--- src/rtl/mcp_adc_responder_if.sv ---
// SPI pins between the MCP master and the emulated MCP3202 ADC.
// dout_oe stands in for the ADC's tri-state dout driver.
interface mcp_adc_responder_if;
    logic cs;
    logic sclk;
    logic din;
    logic dout;
    logic dout_oe;

    modport master (output cs, output sclk, output din, input dout, input dout_oe);
    modport slave  (input cs, input sclk, input din, output dout, output dout_oe);
endinterface

--- src/rtl/mcp_adc_responder.sv ---
// MCP3202-style SPI ADC emulator: decodes start/SGL/ODD/MSBF from the master and
// shifts a DATA_W-bit result back, all in the clk domain via oversampled SPI pins.
module mcp_adc_responder #(
    parameter int DATA_W      = 12,
    parameter int SYNC_STAGES = 2
) (
    input  logic                clk,
    input  logic                rst,
    mcp_adc_responder_if.slave  spi,
    input  logic [DATA_W-1:0]   ch0_data,
    input  logic [DATA_W-1:0]   ch1_data,
    output logic                busy,
    output logic                cfg_sgl,
    output logic                cfg_odd,
    output logic                cfg_msbf,
    output logic                xfer_done
);
    localparam int               CNT_W    = $clog2(DATA_W + 1);
    localparam logic [CNT_W-1:0] LAST_BIT = CNT_W'(DATA_W - 1);

    typedef enum logic [2:0] {
        ST_IDLE,
        ST_WAIT_START,
        ST_CFG,
        ST_NULL,
        ST_MSB_OUT,
        ST_LSB_OUT,
        ST_DONE
    } state_t;

    state_t                 state;
    logic [SYNC_STAGES-1:0] cs_sync;
    logic [SYNC_STAGES-1:0] sclk_sync;
    logic [SYNC_STAGES-1:0] din_sync;
    logic                   sclk_prev;
    logic                   cs_s;
    logic                   sclk_s;
    logic                   din_s;
    logic                   sclk_rise;
    logic                   sclk_fall;
    logic [CNT_W-1:0]       bit_cnt;
    logic [CNT_W-1:0]       msb_idx;
    logic                   sgl_q;
    logic                   odd_q;
    logic [DATA_W-1:0]      result_q;
    logic                   dout_q;
    logic                   dout_oe_q;

    // Differential modes subtract at DATA_W+1 bits so a borrow clamps to zero.
    function automatic logic [DATA_W-1:0] convert(input logic              sgl,
                                                  input logic              odd,
                                                  input logic [DATA_W-1:0] ch0,
                                                  input logic [DATA_W-1:0] ch1);
        logic [DATA_W:0] diff;
        if (sgl) begin
            return odd ? ch1 : ch0;
        end
        diff = odd ? ({1'b0, ch1} - {1'b0, ch0}) : ({1'b0, ch0} - {1'b0, ch1});
        return diff[DATA_W] ? '0 : diff[DATA_W-1:0];
    endfunction

    // Idle levels (cs high, sclk low) keep the edge detector quiet out of reset.
    always_ff @(posedge clk) begin
        if (rst) begin
            cs_sync   <= '1;
            sclk_sync <= '0;
            din_sync  <= '0;
            sclk_prev <= 1'b0;
        end else begin
            // NOTE: non-blocking assignments so each stage samples its pre-edge neighbour.
            cs_sync   <= {cs_sync[SYNC_STAGES-2:0], spi.cs};
            sclk_sync <= {sclk_sync[SYNC_STAGES-2:0], spi.sclk};
            din_sync  <= {din_sync[SYNC_STAGES-2:0], spi.din};
            sclk_prev <= sclk_s;
        end
    end

    assign cs_s      = cs_sync[SYNC_STAGES-1];
    assign sclk_s    = sclk_sync[SYNC_STAGES-1];
    assign din_s     = din_sync[SYNC_STAGES-1];
    assign sclk_rise = sclk_s & ~sclk_prev;
    assign sclk_fall = ~sclk_s & sclk_prev;
    assign msb_idx   = LAST_BIT - bit_cnt;

    always_ff @(posedge clk) begin
        if (rst) begin
            state     <= ST_IDLE;
            bit_cnt   <= '0;
            sgl_q     <= 1'b0;
            odd_q     <= 1'b0;
            result_q  <= '0;
            dout_q    <= 1'b0;
            dout_oe_q <= 1'b0;
            cfg_sgl   <= 1'b0;
            cfg_odd   <= 1'b0;
            cfg_msbf  <= 1'b0;
            xfer_done <= 1'b0;
        end else begin
            xfer_done <= 1'b0;
            // A deasserted cs overrides any sclk edge seen in the same cycle.
            if (cs_s) begin
                state     <= ST_IDLE;
                bit_cnt   <= '0;
                dout_q    <= 1'b0;
                dout_oe_q <= 1'b0;
            end else begin
                case (state)
                    ST_IDLE: begin
                        bit_cnt <= '0;
                        state   <= ST_WAIT_START;
                    end

                    ST_WAIT_START: begin
                        if (sclk_rise && din_s) begin
                            bit_cnt <= '0;
                            state   <= ST_CFG;
                        end
                    end

                    ST_CFG: begin
                        if (sclk_rise) begin
                            if (bit_cnt == CNT_W'(0)) begin
                                sgl_q   <= din_s;
                                bit_cnt <= bit_cnt + 1'b1;
                            end else if (bit_cnt == CNT_W'(1)) begin
                                odd_q   <= din_s;
                                bit_cnt <= bit_cnt + 1'b1;
                            end else begin
                                // MSBF edge is the sampling instant of the conversion.
                                cfg_sgl  <= sgl_q;
                                cfg_odd  <= odd_q;
                                cfg_msbf <= din_s;
                                result_q <= convert(sgl_q, odd_q, ch0_data, ch1_data);
                                bit_cnt  <= '0;
                                state    <= ST_NULL;
                            end
                        end
                    end

                    ST_NULL: begin
                        if (sclk_fall) begin
                            dout_q    <= 1'b0;
                            dout_oe_q <= 1'b1;
                            bit_cnt   <= '0;
                            state     <= ST_MSB_OUT;
                        end
                    end

                    ST_MSB_OUT: begin
                        if (sclk_fall) begin
                            dout_q <= result_q[msb_idx];
                            if (bit_cnt == LAST_BIT) begin
                                if (cfg_msbf) begin
                                    xfer_done <= 1'b1;
                                    state     <= ST_DONE;
                                end else begin
                                    // B0 was just sent, so the LSB-first tail resumes at B1.
                                    bit_cnt <= CNT_W'(1);
                                    state   <= ST_LSB_OUT;
                                end
                            end else begin
                                bit_cnt <= bit_cnt + 1'b1;
                            end
                        end
                    end

                    ST_LSB_OUT: begin
                        if (sclk_fall) begin
                            dout_q <= result_q[bit_cnt];
                            if (bit_cnt == LAST_BIT) begin
                                xfer_done <= 1'b1;
                                state     <= ST_DONE;
                            end else begin
                                bit_cnt <= bit_cnt + 1'b1;
                            end
                        end
                    end

                    ST_DONE: begin
                        // The last data bit stays valid for the master's next rising edge.
                        if (sclk_fall) begin
                            dout_q <= 1'b0;
                        end
                        dout_oe_q <= 1'b1;
                    end

                    default: begin
                        state <= ST_IDLE;
                    end
                endcase
            end
        end
    end

    assign spi.dout    = dout_q;
    assign spi.dout_oe = dout_oe_q;
    assign busy        = ~cs_s;
endmodule

--- src/flat_wrapper.sv ---
// flat-port wrapper written by rule: the top's interface ports become plain ports
module mcp_adc_responder_flat 
#(
    parameter int DATA_W      = 12,
    parameter int SYNC_STAGES = 2
)
  (clk, rst, ch0_data, ch1_data, busy, cfg_sgl, cfg_odd, cfg_msbf, xfer_done, spi_cs, spi_sclk, spi_din, spi_dout, spi_dout_oe);
  mcp_adc_responder_if spi_i ();
  input  logic clk;
  input  logic rst;
  input  logic [DATA_W-1:0] ch0_data;
  input  logic [DATA_W-1:0] ch1_data;
  output logic busy;
  output logic cfg_sgl;
  output logic cfg_odd;
  output logic cfg_msbf;
  output logic xfer_done;
  input wire logic [$bits(spi_i.cs)-1:0] spi_cs;
  input wire logic [$bits(spi_i.sclk)-1:0] spi_sclk;
  input wire logic [$bits(spi_i.din)-1:0] spi_din;
  output wire logic [$bits(spi_i.dout)-1:0] spi_dout;
  output wire logic [$bits(spi_i.dout_oe)-1:0] spi_dout_oe;
  assign spi_i.cs = spi_cs;
  assign spi_i.sclk = spi_sclk;
  assign spi_i.din = spi_din;
  assign spi_dout = spi_i.dout;
  assign spi_dout_oe = spi_i.dout_oe;
  mcp_adc_responder #(.DATA_W(DATA_W), .SYNC_STAGES(SYNC_STAGES)) u_core (.clk(clk), .rst(rst), .spi(spi_i), .ch0_data(ch0_data), .ch1_data(ch1_data), .busy(busy), .cfg_sgl(cfg_sgl), .cfg_odd(cfg_odd), .cfg_msbf(cfg_msbf), .xfer_done(xfer_done));
endmodule
--- config.mk ---
export PLATFORM = asap7
export DESIGN_NAME = mcp_adc_responder_flat
export DESIGN_NICKNAME = d
export VERILOG_FILES = /design/src/rtl/mcp_adc_responder_if.sv /design/src/rtl/mcp_adc_responder.sv /design/src/flat_wrapper.sv
export SDC_FILE = /design/constraint.sdc
export NUM_CORES = 1
export LEC_CHECK = 0
export ABC_AREA = 1
export BUFFER_PORTS_ARGS = -buffer_cell BUFx3_ASAP7_75t_R
export CORE_UTILIZATION = 30
export CORNER = TC
export DETAILED_ROUTE_END_ITERATION = 16
export GPL_TIMING_DRIVEN = 0
export REMOVE_ABC_BUFFERS = 1
export SLEW_MARGIN = 20
export SYNTH_ARGS = -nofsm -noshare
export SYNTH_HDL_FRONTEND = slang
export SYNTH_SLANG_ARGS = --single-unit
--- constraint.sdc ---
# times in ps, capacitances in fF
create_clock -name clk -period 310 [get_ports clk]
set_clock_uncertainty 5 [all_clocks]
set_input_delay 31 -clock clk [delete_from_list [all_inputs] [get_ports clk]]
set_output_delay 31 -clock clk [all_outputs]
set_load 10 [all_outputs]
--- asap7_excerpts/config.mk ---
# From asap7/config.mk (excerpt)
# The design's config.mk overrides what is set with ?=.
export DONT_USE_CELLS          = *x1p*_ASAP7* *xp*_ASAP7*
export DONT_USE_CELLS          += SDF* ICG*
export MIN_ROUTING_LAYER       ?= M2
export MIN_CLK_ROUTING_LAYER   ?= M4
export MAX_ROUTING_LAYER       ?= M7
--- asap7_excerpts/tech.lef ---
# From asap7/lef/asap7_tech_1x_201209.lef (excerpt)
LAYER M1
  TYPE ROUTING ;
  DIRECTION VERTICAL ;
  PITCH 0.036 ;
  WIDTH 0.018 ;
END M1
LAYER M2
  TYPE ROUTING ;
  DIRECTION HORIZONTAL ;
  WIDTH 0.018 ;
  PITCH 0.045 0.036 ;
END M2
LAYER M3
  TYPE ROUTING ;
  DIRECTION VERTICAL ;
  PITCH 0.036 ;
  WIDTH 0.018 ;
END M3
LAYER M4
  TYPE ROUTING ;
  DIRECTION HORIZONTAL ;
  PITCH 0.048 ;
  WIDTH 0.024 ;
END M4
LAYER M5
  TYPE ROUTING ;
  DIRECTION VERTICAL ;
  PITCH 0.048 ;
  WIDTH 0.024 ;
END M5
LAYER M6
  TYPE ROUTING ;
  DIRECTION HORIZONTAL ;
  PITCH 0.064 ;
  WIDTH 0.032 ;
END M6
LAYER M7
  TYPE ROUTING ;
  DIRECTION VERTICAL ;
  PITCH 0.064 ;
  WIDTH 0.032 ;
  TYPE ROUTING ;
  DIRECTION VERTICAL ;
END M7
# From asap7/lef/asap7sc7p5t_28_R_1x_220121a.lef (excerpt)
SITE asap7sc7p5t
  CLASS CORE ;
  SIZE 0.054 BY 0.270 ;
END asap7sc7p5t
--- asap7_excerpts/setRC.tcl ---
# From asap7/setRC.tcl (excerpt)
# kohm/um and fF/um, for estimates until the routed wires are extracted.
set_layer_rc -layer M2 -resistance 4.62311E-02 -capacitance 1.84542E-01
set_layer_rc -layer M3 -resistance 3.63251E-02 -capacitance 1.53955E-01
set_layer_rc -layer M4 -resistance 2.03083E-02 -capacitance 1.89434E-01
set_layer_rc -layer M5 -resistance 1.93005E-02 -capacitance 1.71593E-01
set_layer_rc -layer M6 -resistance 1.18619E-02 -capacitance 1.76146E-01
set_layer_rc -layer M7 -resistance 1.25311E-02 -capacitance 1.47030E-01
set_wire_rc -signal -resistance 3.23151E-02 -capacitance 1.73323E-01
set_wire_rc -clock -resistance 5.13971E-02 -capacitance 1.44549E-01
--- asap7_excerpts/cells.lib ---
/* An excerpt, not the whole library; the values are those that the flow read. It holds, for a
   selection of cell families, the type with the most total area after synthesis of run 1. Some
   cells of the worst setup path after synthesis of run 1 are included. Delay tables are given for
   some arcs of that path. All files have the units and conditions of the first. Everything else is
   left out. */
/* asap7/lib/NLDM/asap7sc7p5t_AO_RVT_TT_nldm_211120.lib.gz */
library (asap7sc7p5t_AO_RVT_TT_nldm_211120) {
  delay_model : table_lookup;
  capacitive_load_unit (1,ff);
  leakage_power_unit : "1pW";
  time_unit : "1ps";
  voltage_unit : "1V";
  nom_temperature : 25;
  nom_voltage : 0.7;
  operating_conditions (PVT_0P7V_25C) {
    process : 1;
    temperature : 25;
    voltage : 0.7;
  }
  lu_table_template (delay_template_7x7_x1) {
    variable_1 : input_net_transition;
    variable_2 : total_output_net_capacitance;
  }
  cell (AO21x1_ASAP7_75t_R) {
    area : 0.08748;
    pin (Y) {
      direction : output;
      function : "(A1 * A2) + (B)";
      timing () {
        related_pin : "A1";
        timing_sense : positive_unate;
        timing_type : combinational;
        cell_fall (delay_template_7x7_x1) {
          index_1 ("5, 10, 20, 40, 80, 160, 320");
          index_2 ("0.72, 1.44, 2.88, 5.76, 11.52, 23.04, 46.08");
          values ( \
            "19.7031, 22.7409, 27.9998, 37.6705, 56.4655, 93.8288, 168.438", \
            "21.1685, 24.2102, 29.479, 39.152, 57.9507, 95.3155, 169.927", \
            "24.4273, 27.4572, 32.7291, 42.4191, 61.2048, 98.5724, 173.187", \
            "29.9196, 33.0527, 38.3962, 48.1216, 66.9248, 104.294, 178.916", \
            "37.4254, 40.6912, 46.1233, 55.9614, 74.99, 112.415, 187.007", \
            "47.9508, 51.4268, 57.055, 66.9553, 86.0345, 123.617, 198.318", \
            "62.997, 66.9094, 72.9047, 83.1086, 101.932, 139.464, 214.216" \
          );
        }
      }
    }
    pin (A1) {
      direction : input;
      capacitance : 0.556025;
      rise_capacitance : 0.556025;
      fall_capacitance : 0.547479;
    }
    pin (A2) {
      direction : input;
      capacitance : 0.57002;
      rise_capacitance : 0.57002;
      fall_capacitance : 0.56961;
    }
    pin (B) {
      direction : input;
      capacitance : 0.570737;
      rise_capacitance : 0.56451;
      fall_capacitance : 0.570737;
    }
  }
  cell (AOI21x1_ASAP7_75t_R) {
    area : 0.11664;
    leakage_power () {
      value : 126.959;
    }
    pin (Y) {
      direction : output;
      function : "(!A1 * !B) + (!A2 * !B)";
    }
    pin (A1) {
      direction : input;
      capacitance : 1.11252;
      rise_capacitance : 1.09883;
      fall_capacitance : 1.11252;
    }
    pin (A2) {
      direction : input;
      capacitance : 0.963289;
      rise_capacitance : 0.963289;
      fall_capacitance : 0.962465;
    }
    pin (B) {
      direction : input;
      capacitance : 1.13437;
      rise_capacitance : 1.13437;
      fall_capacitance : 1.1324;
    }
  }
}
/* asap7/lib/NLDM/asap7sc7p5t_INVBUF_RVT_TT_nldm_220122.lib.gz */
library (asap7sc7p5t_INVBUF_RVT_TT_nldm_211120) {
  lu_table_template (delay_template_7x7_x1) {
    variable_1 : input_net_transition;
    variable_2 : total_output_net_capacitance;
  }
  cell (INVx3_ASAP7_75t_R) {
    area : 0.0729;
    pin (Y) {
      direction : output;
      function : "!A";
      timing () {
        related_pin : "A";
        timing_sense : negative_unate;
        timing_type : combinational;
        cell_fall (delay_template_7x7_x1) {
          index_1 ("5, 10, 20, 40, 80, 160, 320");
          index_2 ("1.44, 2.88, 5.76, 11.52, 23.04, 46.08, 92.16");
          values ( \
            "5.02483, 6.60537, 9.76791, 16.0529, 28.5313, 53.49, 103.442", \
            "6.43062, 8.34563, 11.4836, 17.7814, 30.2874, 55.1746, 105.261", \
            "8.38607, 10.9878, 14.9703, 21.4408, 33.7908, 58.6813, 108.671", \
            "10.9016, 14.5221, 19.9901, 28.1584, 40.9919, 65.9456, 115.663", \
            "14.0775, 19.1248, 26.7309, 38.0251, 54.6368, 79.9239, 129.536", \
            "18.0532, 24.9279, 35.4328, 51.2369, 74.2073, 107.778, 158.647", \
            "22.4354, 31.8208, 46.311, 68.1924, 99.9926, 145.174, 213.178" \
          );
        }
      }
    }
    pin (A) {
      direction : input;
      capacitance : 1.76686;
      rise_capacitance : 1.76574;
      fall_capacitance : 1.76686;
    }
  }
}
/* asap7/lib/NLDM/asap7sc7p5t_SEQ_RVT_TT_nldm_220123.lib */
library (asap7sc7p5t_SEQ_RVT_TT_nldm_220123) {
  lu_table_template (delay_template_7x7) {
    variable_1 : input_net_transition;
    variable_2 : total_output_net_capacitance;
  }
  cell (DFFHQNx1_ASAP7_75t_R) {
    area : 0.2916;
    leakage_power () {
      value : 229.737;
    }
    pin (QN) {
      direction : output;
      function : "IQN";
      timing () {
        related_pin : "CLK";
        timing_sense : non_unate;
        timing_type : rising_edge;
        cell_rise (delay_template_7x7) {
          index_1 ("5, 10, 20, 40, 80, 160, 320");
          index_2 ("0.72, 1.44, 2.88, 5.76, 11.52, 23.04, 46.08");
          values ( \
            "46.8856, 51.7585, 59.6949, 73.0025, 96.6372, 142.289, 233.065", \
            "48.6113, 53.4897, 61.4278, 74.7336, 98.3684, 144.016, 234.801", \
            "51.8696, 56.7494, 64.6866, 77.9935, 101.628, 147.28, 238.056", \
            "57.2704, 62.1524, 70.0953, 83.3979, 107.046, 152.682, 243.462", \
            "64.7174, 69.5804, 77.5282, 90.8352, 114.478, 160.117, 250.894", \
            "74.8327, 79.7006, 87.6505, 100.964, 124.6, 170.263, 261.046", \
            "88.0252, 92.9301, 100.866, 114.184, 137.832, 183.475, 274.383" \
          );
        }
      }
    }
    pin (CLK) {
      direction : input;
      capacitance : 0.474736;
      rise_capacitance : 0.474467;
      fall_capacitance : 0.474736;
    }
    pin (D) {
      direction : input;
      capacitance : 0.558822;
      rise_capacitance : 0.558822;
      fall_capacitance : 0.555706;
    }
    ff (IQN,IQNN) {
      clocked_on : "CLK";
      next_state : "!D";
    }
  }
}
/* asap7/lib/NLDM/asap7sc7p5t_SIMPLE_RVT_TT_nldm_211120.lib.gz */
library (asap7sc7p5t_SIMPLE_RVT_TT_nldm_211120) {
  cell (NAND2x1_ASAP7_75t_R) {
    area : 0.08748;
    leakage_power () {
      value : 91.2355;
    }
    pin (Y) {
      direction : output;
      function : "(!A) + (!B)";
    }
    pin (A) {
      direction : input;
      capacitance : 0.990183;
      rise_capacitance : 0.990183;
      fall_capacitance : 0.953971;
    }
    pin (B) {
      direction : input;
      capacitance : 0.990331;
      rise_capacitance : 0.988843;
      fall_capacitance : 0.990331;
    }
  }
  cell (NOR2x1_ASAP7_75t_R) {
    area : 0.08748;
    leakage_power () {
      value : 82.0628;
    }
    pin (Y) {
      direction : output;
      function : "(!A * !B)";
    }
    pin (A) {
      direction : input;
      capacitance : 1.00136;
      rise_capacitance : 0.963743;
      fall_capacitance : 1.00136;
    }
    pin (B) {
      direction : input;
      capacitance : 1.01718;
      rise_capacitance : 1.01718;
      fall_capacitance : 1.01471;
    }
  }
}
=== Cells and area after synthesis of run 1, for the excerpt's cell types ===
{| class="wikitable"
|+ Cells by type
! cell type !! number !! area of all instances (um^2)
|-
| DFFHQNx1 || 34 || 9.914
|-
| NOR2x1 || 71 || 6.211
|-
| NAND2x1 || 70 || 6.124
|-
| AOI21x1 || 45 || 5.249
|-
| AO21x1 || 38 || 3.324
|-
| INVx3 || 1 || 0.073
|-
| types not in the excerpt (29) || 268 || 26.200
|-
| all cells || 527 || 57.095
|}

=== Worst setup path after synthesis of run 1, arc by arc ===
Ideal clock, no wire load.

* Path kind: reg2reg
* Clock arrival at the launching flip-flop: 0.0 ps

{| class="wikitable"
|+ Arc by arc
! cell type !! timing arc !! edges !! slew at the input (ps) !! output load (fF) !! cell delay (ps)
|-
| DFFHQNx1 || CLK to QN || rise to rise || 0.0 || 11.04 || 92.9
|-
| AND3x1 || B to Y || rise to rise || 104.5 || 2.13 || 45.7
|-
| OA21x2 || B to Y || rise to rise || 26.4 || 3.34 || 31.2
|-
| AND2x4 || B to Y || rise to rise || 20.7 || 4.02 || 24.9
|-
| INVx3 || A to Y || rise to fall || 14.4 || 4.67 || 11.7
|-
| BUFx3 || A to Y || fall to fall || 13.7 || 8.42 || 28.7
|-
| AO21x1 || A1 to Y || fall to fall || 23.3 || 1.13 || 27.1
|-
| AOI21x1 || B to Y || fall to rise || 13.1 || 0.56 || 12.0
|}

* Arrival time: 274.3 ps
* Required time: 284.4 ps
* Slack: 10.1 ps

==> results of run 1 <==
==> worst min-delay path by stage <==
stage,to,slack (ps),startpoint
global placement,u_core.cs_sync[1]$_SDFF_PP1_,41,u_core.cs_sync[0]$_SDFF_PP1_
floorplan,u_core.result_q[2]$_SDFFE_PP0P_,21,rst
finish,u_core.din_sync[0]$_SDFF_PP0_,2,spi_din
CTS,u_core.sclk_sync[0]$_SDFF_PP0_,1,spi_sclk
detailed placement,u_core.cs_sync[1]$_SDFF_PP1_,41,u_core.cs_sync[0]$_SDFF_PP1_
global route,u_core.din_sync[0]$_SDFF_PP0_,0.5,spi_din
==> through the flow <==
step                setup slack [ps]  std cells  cell area (sq um)  utilization
floorplan                       -179        506               55.2            -
global placement                -285        641               61.2        0.330
detailed placement              -217        641               61.2        0.330
CTS                             2.65        662               63.2        0.341
global route                   0.603        671               64.5        0.348
finish                          10.0        671               64.5        0.348
==> repair_timing <==
item                       in CTS  in global routing
cloned                          0                  1
resized for setup               8                 15
hold endpoints to repair       11                  0
setup buffers                   9                  8
setup endpoints to repair      22                 20
hold buffers                    4                  0
pin swaps                       1                  2
==> area by class of cell <==
type | count | area share
Clock inverter | 3 | 0.00384
Sequential cell | 34 | 0.155
Tap cell | 100 | 0.0452
Timing Repair inverter | 1 | 0.00136
Timing Repair Buffer | 56 | 0.0787
Multi-Input combinational cell | 397 | 0.652
Inverter | 75 | 0.0554
Clock buffer | 5 | 0.00791
==> routing by layer <==
metal / vias to the layer above / global-route usage / part of all wire
M6: 0 / 0 / 0
M2: 2359 / 0.139 / 0.40
M7: - / 0 / 0
M3: 162 / 0.132 / 0.51
M4: 31 / 0.0107 / 0.057
M5: 0 / 0.0140 / 0.030
M1: 1802 / - / -
==> cells in the mapped netlist, types with 3 or more instances <==
| cell | count |
|---|---|
| OAI21x1 | 37 |
| NOR3x1 | 9 |
| BUFx2 | 12 |
| DFFHQNx1 | 34 |
| AND3x1 | 12 |
| XOR2x2 | 12 |
| NAND2x1 | 70 |
| AO21x1 | 38 |
| INVx1 | 65 |
| OA211x2 | 4 |
| OR3x1 | 3 |
| AOI211x1 | 3 |
| NAND2x2 | 5 |
| BUFx3 | 4 |
| XNOR2x2 | 9 |
| INVx2 | 9 |
| NOR2x1 | 71 |
| BUFx6f | 3 |
| AND2x2 | 21 |
| AOI21x1 | 45 |
| NAND3x1 | 5 |
| OA21x2 | 31 |
| AOI22x1 | 7 |
| AO221x1 | 3 |
==> registers in the layout (all words and copies together), names as in the netlist <==
signal and flops:
u_core.spi.dout 1, u_core.cs_sync 2, u_core.cfg_msbf 1, u_core.result_q 12, u_core.spi.dout_oe 1, u_core.xfer_done 1, u_core.sclk_sync 2, u_core.sgl_q 1
u_core.bit_cnt 4, u_core.state 3, u_core.din_sync 2, u_core.sclk_prev 1, u_core.odd_q 1, u_core.cfg_odd 1, u_core.cfg_sgl 1
==> cells in the final DEF (no fill, tap or decap), drive strengths merged <==
cell,count
AND4,2
OAI22,1
BUF,61
AO22,1
NAND2,75
OR2,2
AOI21,45
NOR2,73
OR5,1
AND2,22
OAI21,37
OA21,31
AOI221,1
AO221,3
AOI211,3
XNOR2,9
AOI22,7
NAND3,5
XOR2,12
OR3,3
DFFHQN,34
NOR3,9
AO21,38
INV,79
AND3,13
OA211,4
==> worst max-delay path, cell delays in order (launching register included) <==
cell and delay [ps]:
DFFHQNx2 66, BUFx4f 31, NOR2x1 28, AND3x4 36
OA211x2 40, NOR3x1 18, NAND2x2 21, INVx2 16
NAND2x1 11, AOI21x1 12
==> power groups by stage <==
| stage | clock network (uW) | registers, uW | logic, uW |
|---|---|---|---|
| CTS | 87.2 | 131 | 126 |
| global route | 90.6 | 131 | 133 |
| detailed placement | 0 | 137 | 122 |
| global placement | 0 | 137 | 121 |
| floorplan | 0 | 137 | 96.8 |
| finish | 86.2 | 131 | 127 |
==> logic make-up (layout without fill, tap and decap cells) <==
family,count (synthesis),count (layout),synth area share
AO/OA/AOI/OAI,171,171,0.332
AND/OR/NAND/NOR,205,205,0.341
flip-flops,34,34,0.174
buffers and inverters,96,140,0.0935
XOR/XNOR,21,21,0.0590
==> flow_summary.toml, run 1 <==
[grt]
grt_pass1_vias = 4175
grt-ovfl-total = 0
grt_max_degree = 32
grt_pass1_wl_microns = 1990
grt_usage = 0.0613

[finish]
finalNetCount = 599
seqCellArea_sq_um = 10.0
fillers = 938
layout-drive-gt1-share = 0.305
multi_input_area_sq_um = 42.1
antenna_cells = 0
area_growth_pct = 13.0

[power_and_ir_drop]
clock_power_share = 0.250
power_switching_uw = 131
intPower_uw = 214
switching_share = 0.379
pwr-share-comb = 0.369
p_seq_frac = 0.381
irDropWorstVdd_mv = 1.94
leakage_uw = 0.0581
total_power_uw = 345
power_density_nw_per_um2 = 5340

[worst_setup_path]
cp_max_fo = 11
crit_required_ps = 350
crit_start = "u_core.bit_cnt[0]$_SDFFE_PP0P_"
cp-endpoint = "u_core.bit_cnt[2]$_SDFFE_PP0P_"
crit_arrival_ps = 340
r2r-start = "u_core.bit_cnt[0]$_SDFFE_PP0P_"
crit_path_start_kind = "flop"
rr_endpoint = "u_core.bit_cnt[2]$_SDFFE_PP0P_"
reg2reg_depth = 9
end_kind = "flop"
criticalPathCategory = "flop to flop"
r2r_setup_slack_ps = 10

[synthesis]
synth_area_leader_cell = "DFFHQNx1"
synthCells = 527
seq_area_frac_synth = 0.174
postSynthAreaPerCell_sq_um = 0.108
ys_top_cells_by_area = "DFFHQNx1 (17%), NOR2x1 (11%), NAND2x1 (11%)"
ys_types = 35
synth-main-ff-cell = "DFFHQNx1"
synth-async-reset-ratio = 0
syn_area_sq_um = 57.1
ys_ff_latch = 34
ys_warn_count = 1
netlist.area_leader.share = 0.174

[clock_tree]
cts_root_buffer = "BUFx4"
insertion_delay_ps = 57
cts_sinks = 34
numCtsBuffers = 5
clk_pin_slew_ps = 25
clockBufferDepth = 2
cts-htree-levels = 2
cts_tree = "done"

[sta]
worstMarginPinSlew_ps = 71.4
totalNegativeSetupSlack_ps = 0
hold-worst-slack_ps = 2.31
period_share = 0.968
hold_viol = 0
max_freq_ghz = 3.33
period_minus_slack_ps = 300
report.final.slew_viol_count = 0
slew_headroom = 0.777
rsz0062_at_grt = "no"
finalSetupViolCount = 0

[drt]
wl_m2_microns = 495
dr.pass1.iters = 4
dr_wl_m3_microns = 634
wl_m4_microns = 71
totalWireLength_microns = 1240
num_vias = 4354
drc = 0
drtIter0Drc = 33
wl_per_cell_microns = 1.85
ant_nets = 0
via_per_inst = 6.49

[floorplan]
pin_count = 36
core-area_sq_um = 185
die_x_microns = 15.8
rows = 50
die_height_microns = 15.8
floorplan.die_area_sq_um = 249
initial_core_util = 0.308

[outcome]
outcome = "complete, no violations"

[placement]
globalplace.congestion = 0.570
hpwl_microns = 956
io_buffers = 35

[min_path]
min_path_cells = 3
hold_class = "input pin to flop"

[flow_run]
cap_viol_max_count = 0
(Power assumes the default switching activity.)
==> run 2: changes to the inputs <==
Settings changed: CORE_MARGIN set to 1.2, PLACE_DENSITY_LB_ADDON set to 0.05.
==> flow_summary.toml, run 2 (synthesis gave the netlist of run 1 again) <==
[grt]
grt_pass1_wl_microns = 2050
grt-ovfl-total = 0
m3_usage = 0.130
grt_pass1_vias = 3988
grt_use_m4 = 0.0103
grt_usage = 0.0610
grt_busiest_layer = "M2"
grtUsagem2 = 0.138
grt_max_degree = 32

[drt]
drtIter0Drc = 57
drc = 0
totalWireLength_microns = 1290
wl_per_cell_microns = 1.91
via_per_inst = 6.21
dr.pass1.iters = 4
ant_nets = 0
num_vias = 4186

[placement]
globalplace.congestion = 0.545
place_area_sq_um = 61.2
io_buffers = 35
place_ws_ps = -234
hpwl_microns = 1060
dpl.cell_count = 641

[sta]
report.final.slew_viol_count = 0
hold_viol = 0
totalNegativeSetupSlack_ps = 0
hold-worst-slack_ps = 3.96
slew_headroom = 0.739
worstMarginPinSlew_ps = 83.5
period_share = 0.972
max_freq_ghz = 3.32
finalSetupViolCount = 0
rsz0062_at_grt = "yes"
worst_slack_ps = 8.79
period_minus_slack_ps = 301

[finish]
layout_common_cells = "NOR2x1 (71), NAND2x1 (70), INVx1 (64)"
final_common_cell = "NOR2x1"
finalNetCount = 602
area_growth_pct = 13.0
largest_reg_flops = 12
fin_cells = 674
antenna_cells = 0
largest-register = "u_core.result_q"
reg.largest.list = "u_core.result_q x12, u_core.bit_cnt x4, u_core.state x3"
fin_area_sq_um = 64.5
layout-drive-gt1-share = 0.301

[min_path]
hold_class = "input pin to flop"
min_from = "spi_cs"

[clock_tree]
clockBufferDepth = 2
numCtsBuffers = 5
cts-htree-levels = 2
cts_tree = "done"
cts_root_buffer = "BUFx4"
insertion_delay_ps = 57
cts_sinks = 34
clk_pin_slew_ps = 25

[worst_setup_path]
criticalPathCategory = "flop to flop"
r2r_setup_slack_ps = 9
crit_arrival_ps = 349
cp_max_fo = 11
end_kind = "flop"
r2r-start = "u_core.bit_cnt[0]$_SDFFE_PP0P_"
crit_path_start_kind = "flop"
crit_required_ps = 358
crit_start = "u_core.bit_cnt[0]$_SDFFE_PP0P_"

[power_and_ir_drop]
irDropWorstVdd_mv = 1.98
leakage_uw = 0.0581
power_density_nw_per_um2 = 5340

[outcome]
outcome = "complete, no violations"

[floorplan]
pin_count = 36
rows = 50
floorplan.die_area_sq_um = 262
core-area_sq_um = 185
die_x_microns = 16.2
die_height_microns = 16.2
initial_core_util = 0.308

[flow_run]
cap_viol_max_count = 0
## run 2: timing repair
item / CTS / global route
pin swaps: 1 / 1
setup buffers: 8 / 11
resized for setup: 9 / 9
hold buffers: 6 / 0
endpoints found under the hold margin: 11 / 0
setup endpoints to repair: 24 / 19
## run 2: final cells by class
| type | instances | area (sq um) |
|---|---|---|
| Fill cell | 981 | 121 |
| Multi-Input combinational cell | 397 | 41.9 |
| Sequential cell | 34 | 10.0 |
| Timing Repair Buffer | 60 | 5.42 |
| Inverter | 75 | 3.57 |
| Tap cell | 100 | 2.92 |
| Clock buffer | 5 | 0.510 |
| Clock inverter | 3 | 0.248 |
## run 2: report_power, final
part / switching (uW) / total (uW) / internal (uW)
logic: 77.8 / 129 / 50.8
registers: 1.11 / 131 / 130
clock network: 50.9 / 84.8 / 33.9
## run 2: worst max-delay path, stage by stage (launching register included)
cell      delay [ps]
DFFHQNx2          65
BUFx3             34
NOR2x1            27
AND3x2            43
OA211x2           34
NOR3x1            18
NAND2x2           28
INVx2             15
NAND2x1           14
AOI21x1           10
## run 2: per-layer routing
metal  vias to the layer above  wire, microns
M4                          28             37
M1                        1808              -
M2                        2258            555
M6                           0              0
M5                           0             33
M7                           -              0
M3                          92            664
## run 2: final timing paths
check / to / cells past startpoint
worst max-delay path: u_core.bit_cnt[3]$_SDFFE_PP0P_ / 9
worst max register to register: u_core.bit_cnt[3]$_SDFFE_PP0P_ / 9
worst min register to register: u_core.cs_sync[1]$_SDFF_PP1_ / 1
worst min-delay path: u_core.cs_sync[0]$_SDFF_PP1_ / 3
## run 2: metrics by stage
step,total power [uW],util
6_report,345,0.349
5_1_grt,360,0.349
4_1_cts,348,0.342
3_5_place_dp,261,0.330
3_3_place_gp,261,0.330
2_1_floorplan,234,-
==> run 3: changes to the inputs <==
Settings changed: ABC_CLOCK_PERIOD_IN_PS set to 310, CORE_ASPECT_RATIO set to 0.75.
==> flow_summary.toml, run 3 (synthesis gave the netlist of run 1 again) <==
[drt]
dr.pass1.iters = 2
num_vias = 4451
wl_per_cell_microns = 2.12
via_per_inst = 6.68
ant_nets = 0
totalWireLength_microns = 1410
drtIter0Drc = 74
drc = 0

[grt]
grt_usage = 0.0637
grt_pass1_wl_microns = 2160
grt_max_degree = 32
grt_pass1_vias = 4100
grt-ovfl-total = 0

[placement]
io_buffers = 35
globalplace.congestion = 0.543
place_area_sq_um = 60.8
hpwl_microns = 1120

[sta]
hold_viol = 0
period_share = 0.962
rsz0062_at_grt = "no"
report.final.slew_viol_count = 0
slew_headroom = 0.728
period_minus_slack_ps = 298
finalSetupViolCount = 0
hold-worst-slack_ps = 4.39
worstMarginPinSlew_ps = 87.0
max_freq_ghz = 3.35

[finish]
largest_reg_flops = 12
fin_area_sq_um = 65.2
antenna_cells = 0
finalNetCount = 608
area_growth_pct = 14.2
final_common_cell = "NOR2x1"
final_core_util = 0.354
reg.largest.list = "u_core.result_q x12, u_core.bit_cnt x4, u_core.state x3"
largest-register = "u_core.result_q"
layout_common_cells = "NOR2x1 (69), NAND2x1 (68), INVx1 (63)"
layout-drive-gt1-share = 0.319

[worst_setup_path]
crit_path_top_delay_cell = "DFFHQNx2"
crit_required_ps = 345
cp_max_fo = 6
critical-path-max-stage-delay_ps = 74
crit_path_start_kind = "flop"
end_kind = "flop"
crit_arrival_ps = 334
crit_chain = "BUFx3 -> INVx2 -> AND3x1 -> OA21x2 -> NOR3x1 -> NAND2x2 -> NOR2x1 -> AOI211x1"
criticalPathCategory = "flop to flop"

[power_and_ir_drop]
total_power_uw = 357
irDropWorstVdd_mv = 2.72
leakage_uw = 0.0607
power_density_nw_per_um2 = 5480

[floorplan]
pin_count = 36
floorplan.die_area_sq_um = 263
die_x_microns = 18.3
initial_core_util = 0.310
rows = 43
die_height_microns = 14.3
core-area_sq_um = 184

[min_path]
hold_class = "input pin to flop"

[clock_tree]
numCtsBuffers = 5
cts_sinks = 34
clk_pin_slew_ps = 21
clockBufferDepth = 2
insertion_delay_ps = 56
cts_tree = "done"
cts-htree-levels = 2
cts_root_buffer = "BUFx4"

[flow_run]
cap_viol_max_count = 0

[outcome]
outcome = "complete, no violations"
## run 3: path summary, 6_finish.rpt
check / from / to / slack, ps / depth (start not counted)
worst max-delay path: u_core.state[0]$_SDFFE_PP0P_ / u_core.state[1]$_SDFFE_PP0P_ / 12 / 8
worst max register to register: u_core.state[0]$_SDFFE_PP0P_ / u_core.state[1]$_SDFFE_PP0P_ / 12 / 8
worst min register to register: u_core.cs_sync[0]$_SDFF_PP1_ / u_core.cs_sync[1]$_SDFF_PP1_ / 41 / 1
worst min-delay path: spi_din / u_core.din_sync[0]$_SDFF_PP0_ / 4 / 3
## run 3: timing repair
item                                    CTS  global route
endpoints found under the setup margin   24            17
hold endpoints to repair                  8             0
pin swaps                                 2             1
hold buffers                              4             0
resized for setup                        15             9
setup buffers                             9            17
cloned                                    0             1
## run 3: cell type report
| cell class | count | area (sq um) |
|---|---|---|
| clock buffers | 8 | 0.904 |
| fillers | 988 | 119 |
| inverters | 75 | 3.57 |
| multi-input cells | 397 | 42.1 |
| flip-flops and latches | 34 | 10.0 |
| well taps | 86 | 2.51 |
| repair buffers | 65 | 6.01 |
| repair inverters | 1 | 0.0875 |
## run 3: critical path: cells and delay by family (launching register included)
kind                   cells  cell delay [ps]
AOI/OAI and AO/OA          2               46
buffers and inverters      2               42
DFF                        1               74
and+or+nand+nor            4              115
## run 3: through the flow
stage | TNS [ps] | setup slack (ps) | instances
6_report | 0 | 11.6 | 666
5_1_grt | 0 | 0.245 | 666
4_1_cts | 0 | 1.60 | 648
3_5_place_dp | -3139 | -237 | 627
3_3_place_gp | -4096 | -307 | 627
2_1_floorplan | -2164 | -179 | 506
## run 3: report_power, final
part           internal, uW  switching [uW]
sequential              130           0.990
clock                  51.6            44.6
combinational          51.0            78.6
## run 3: layer usage
| metal | GRT usage | routed length, microns |
|---|---|---|
| M6 | 0 | 0 |
| M5 | 0.00764 | 16 |
| M4 | 0.0130 | 63 |
| M7 | 0 | 0 |
| M2 | 0.183 | 758 |
| M3 | 0.106 | 574 |
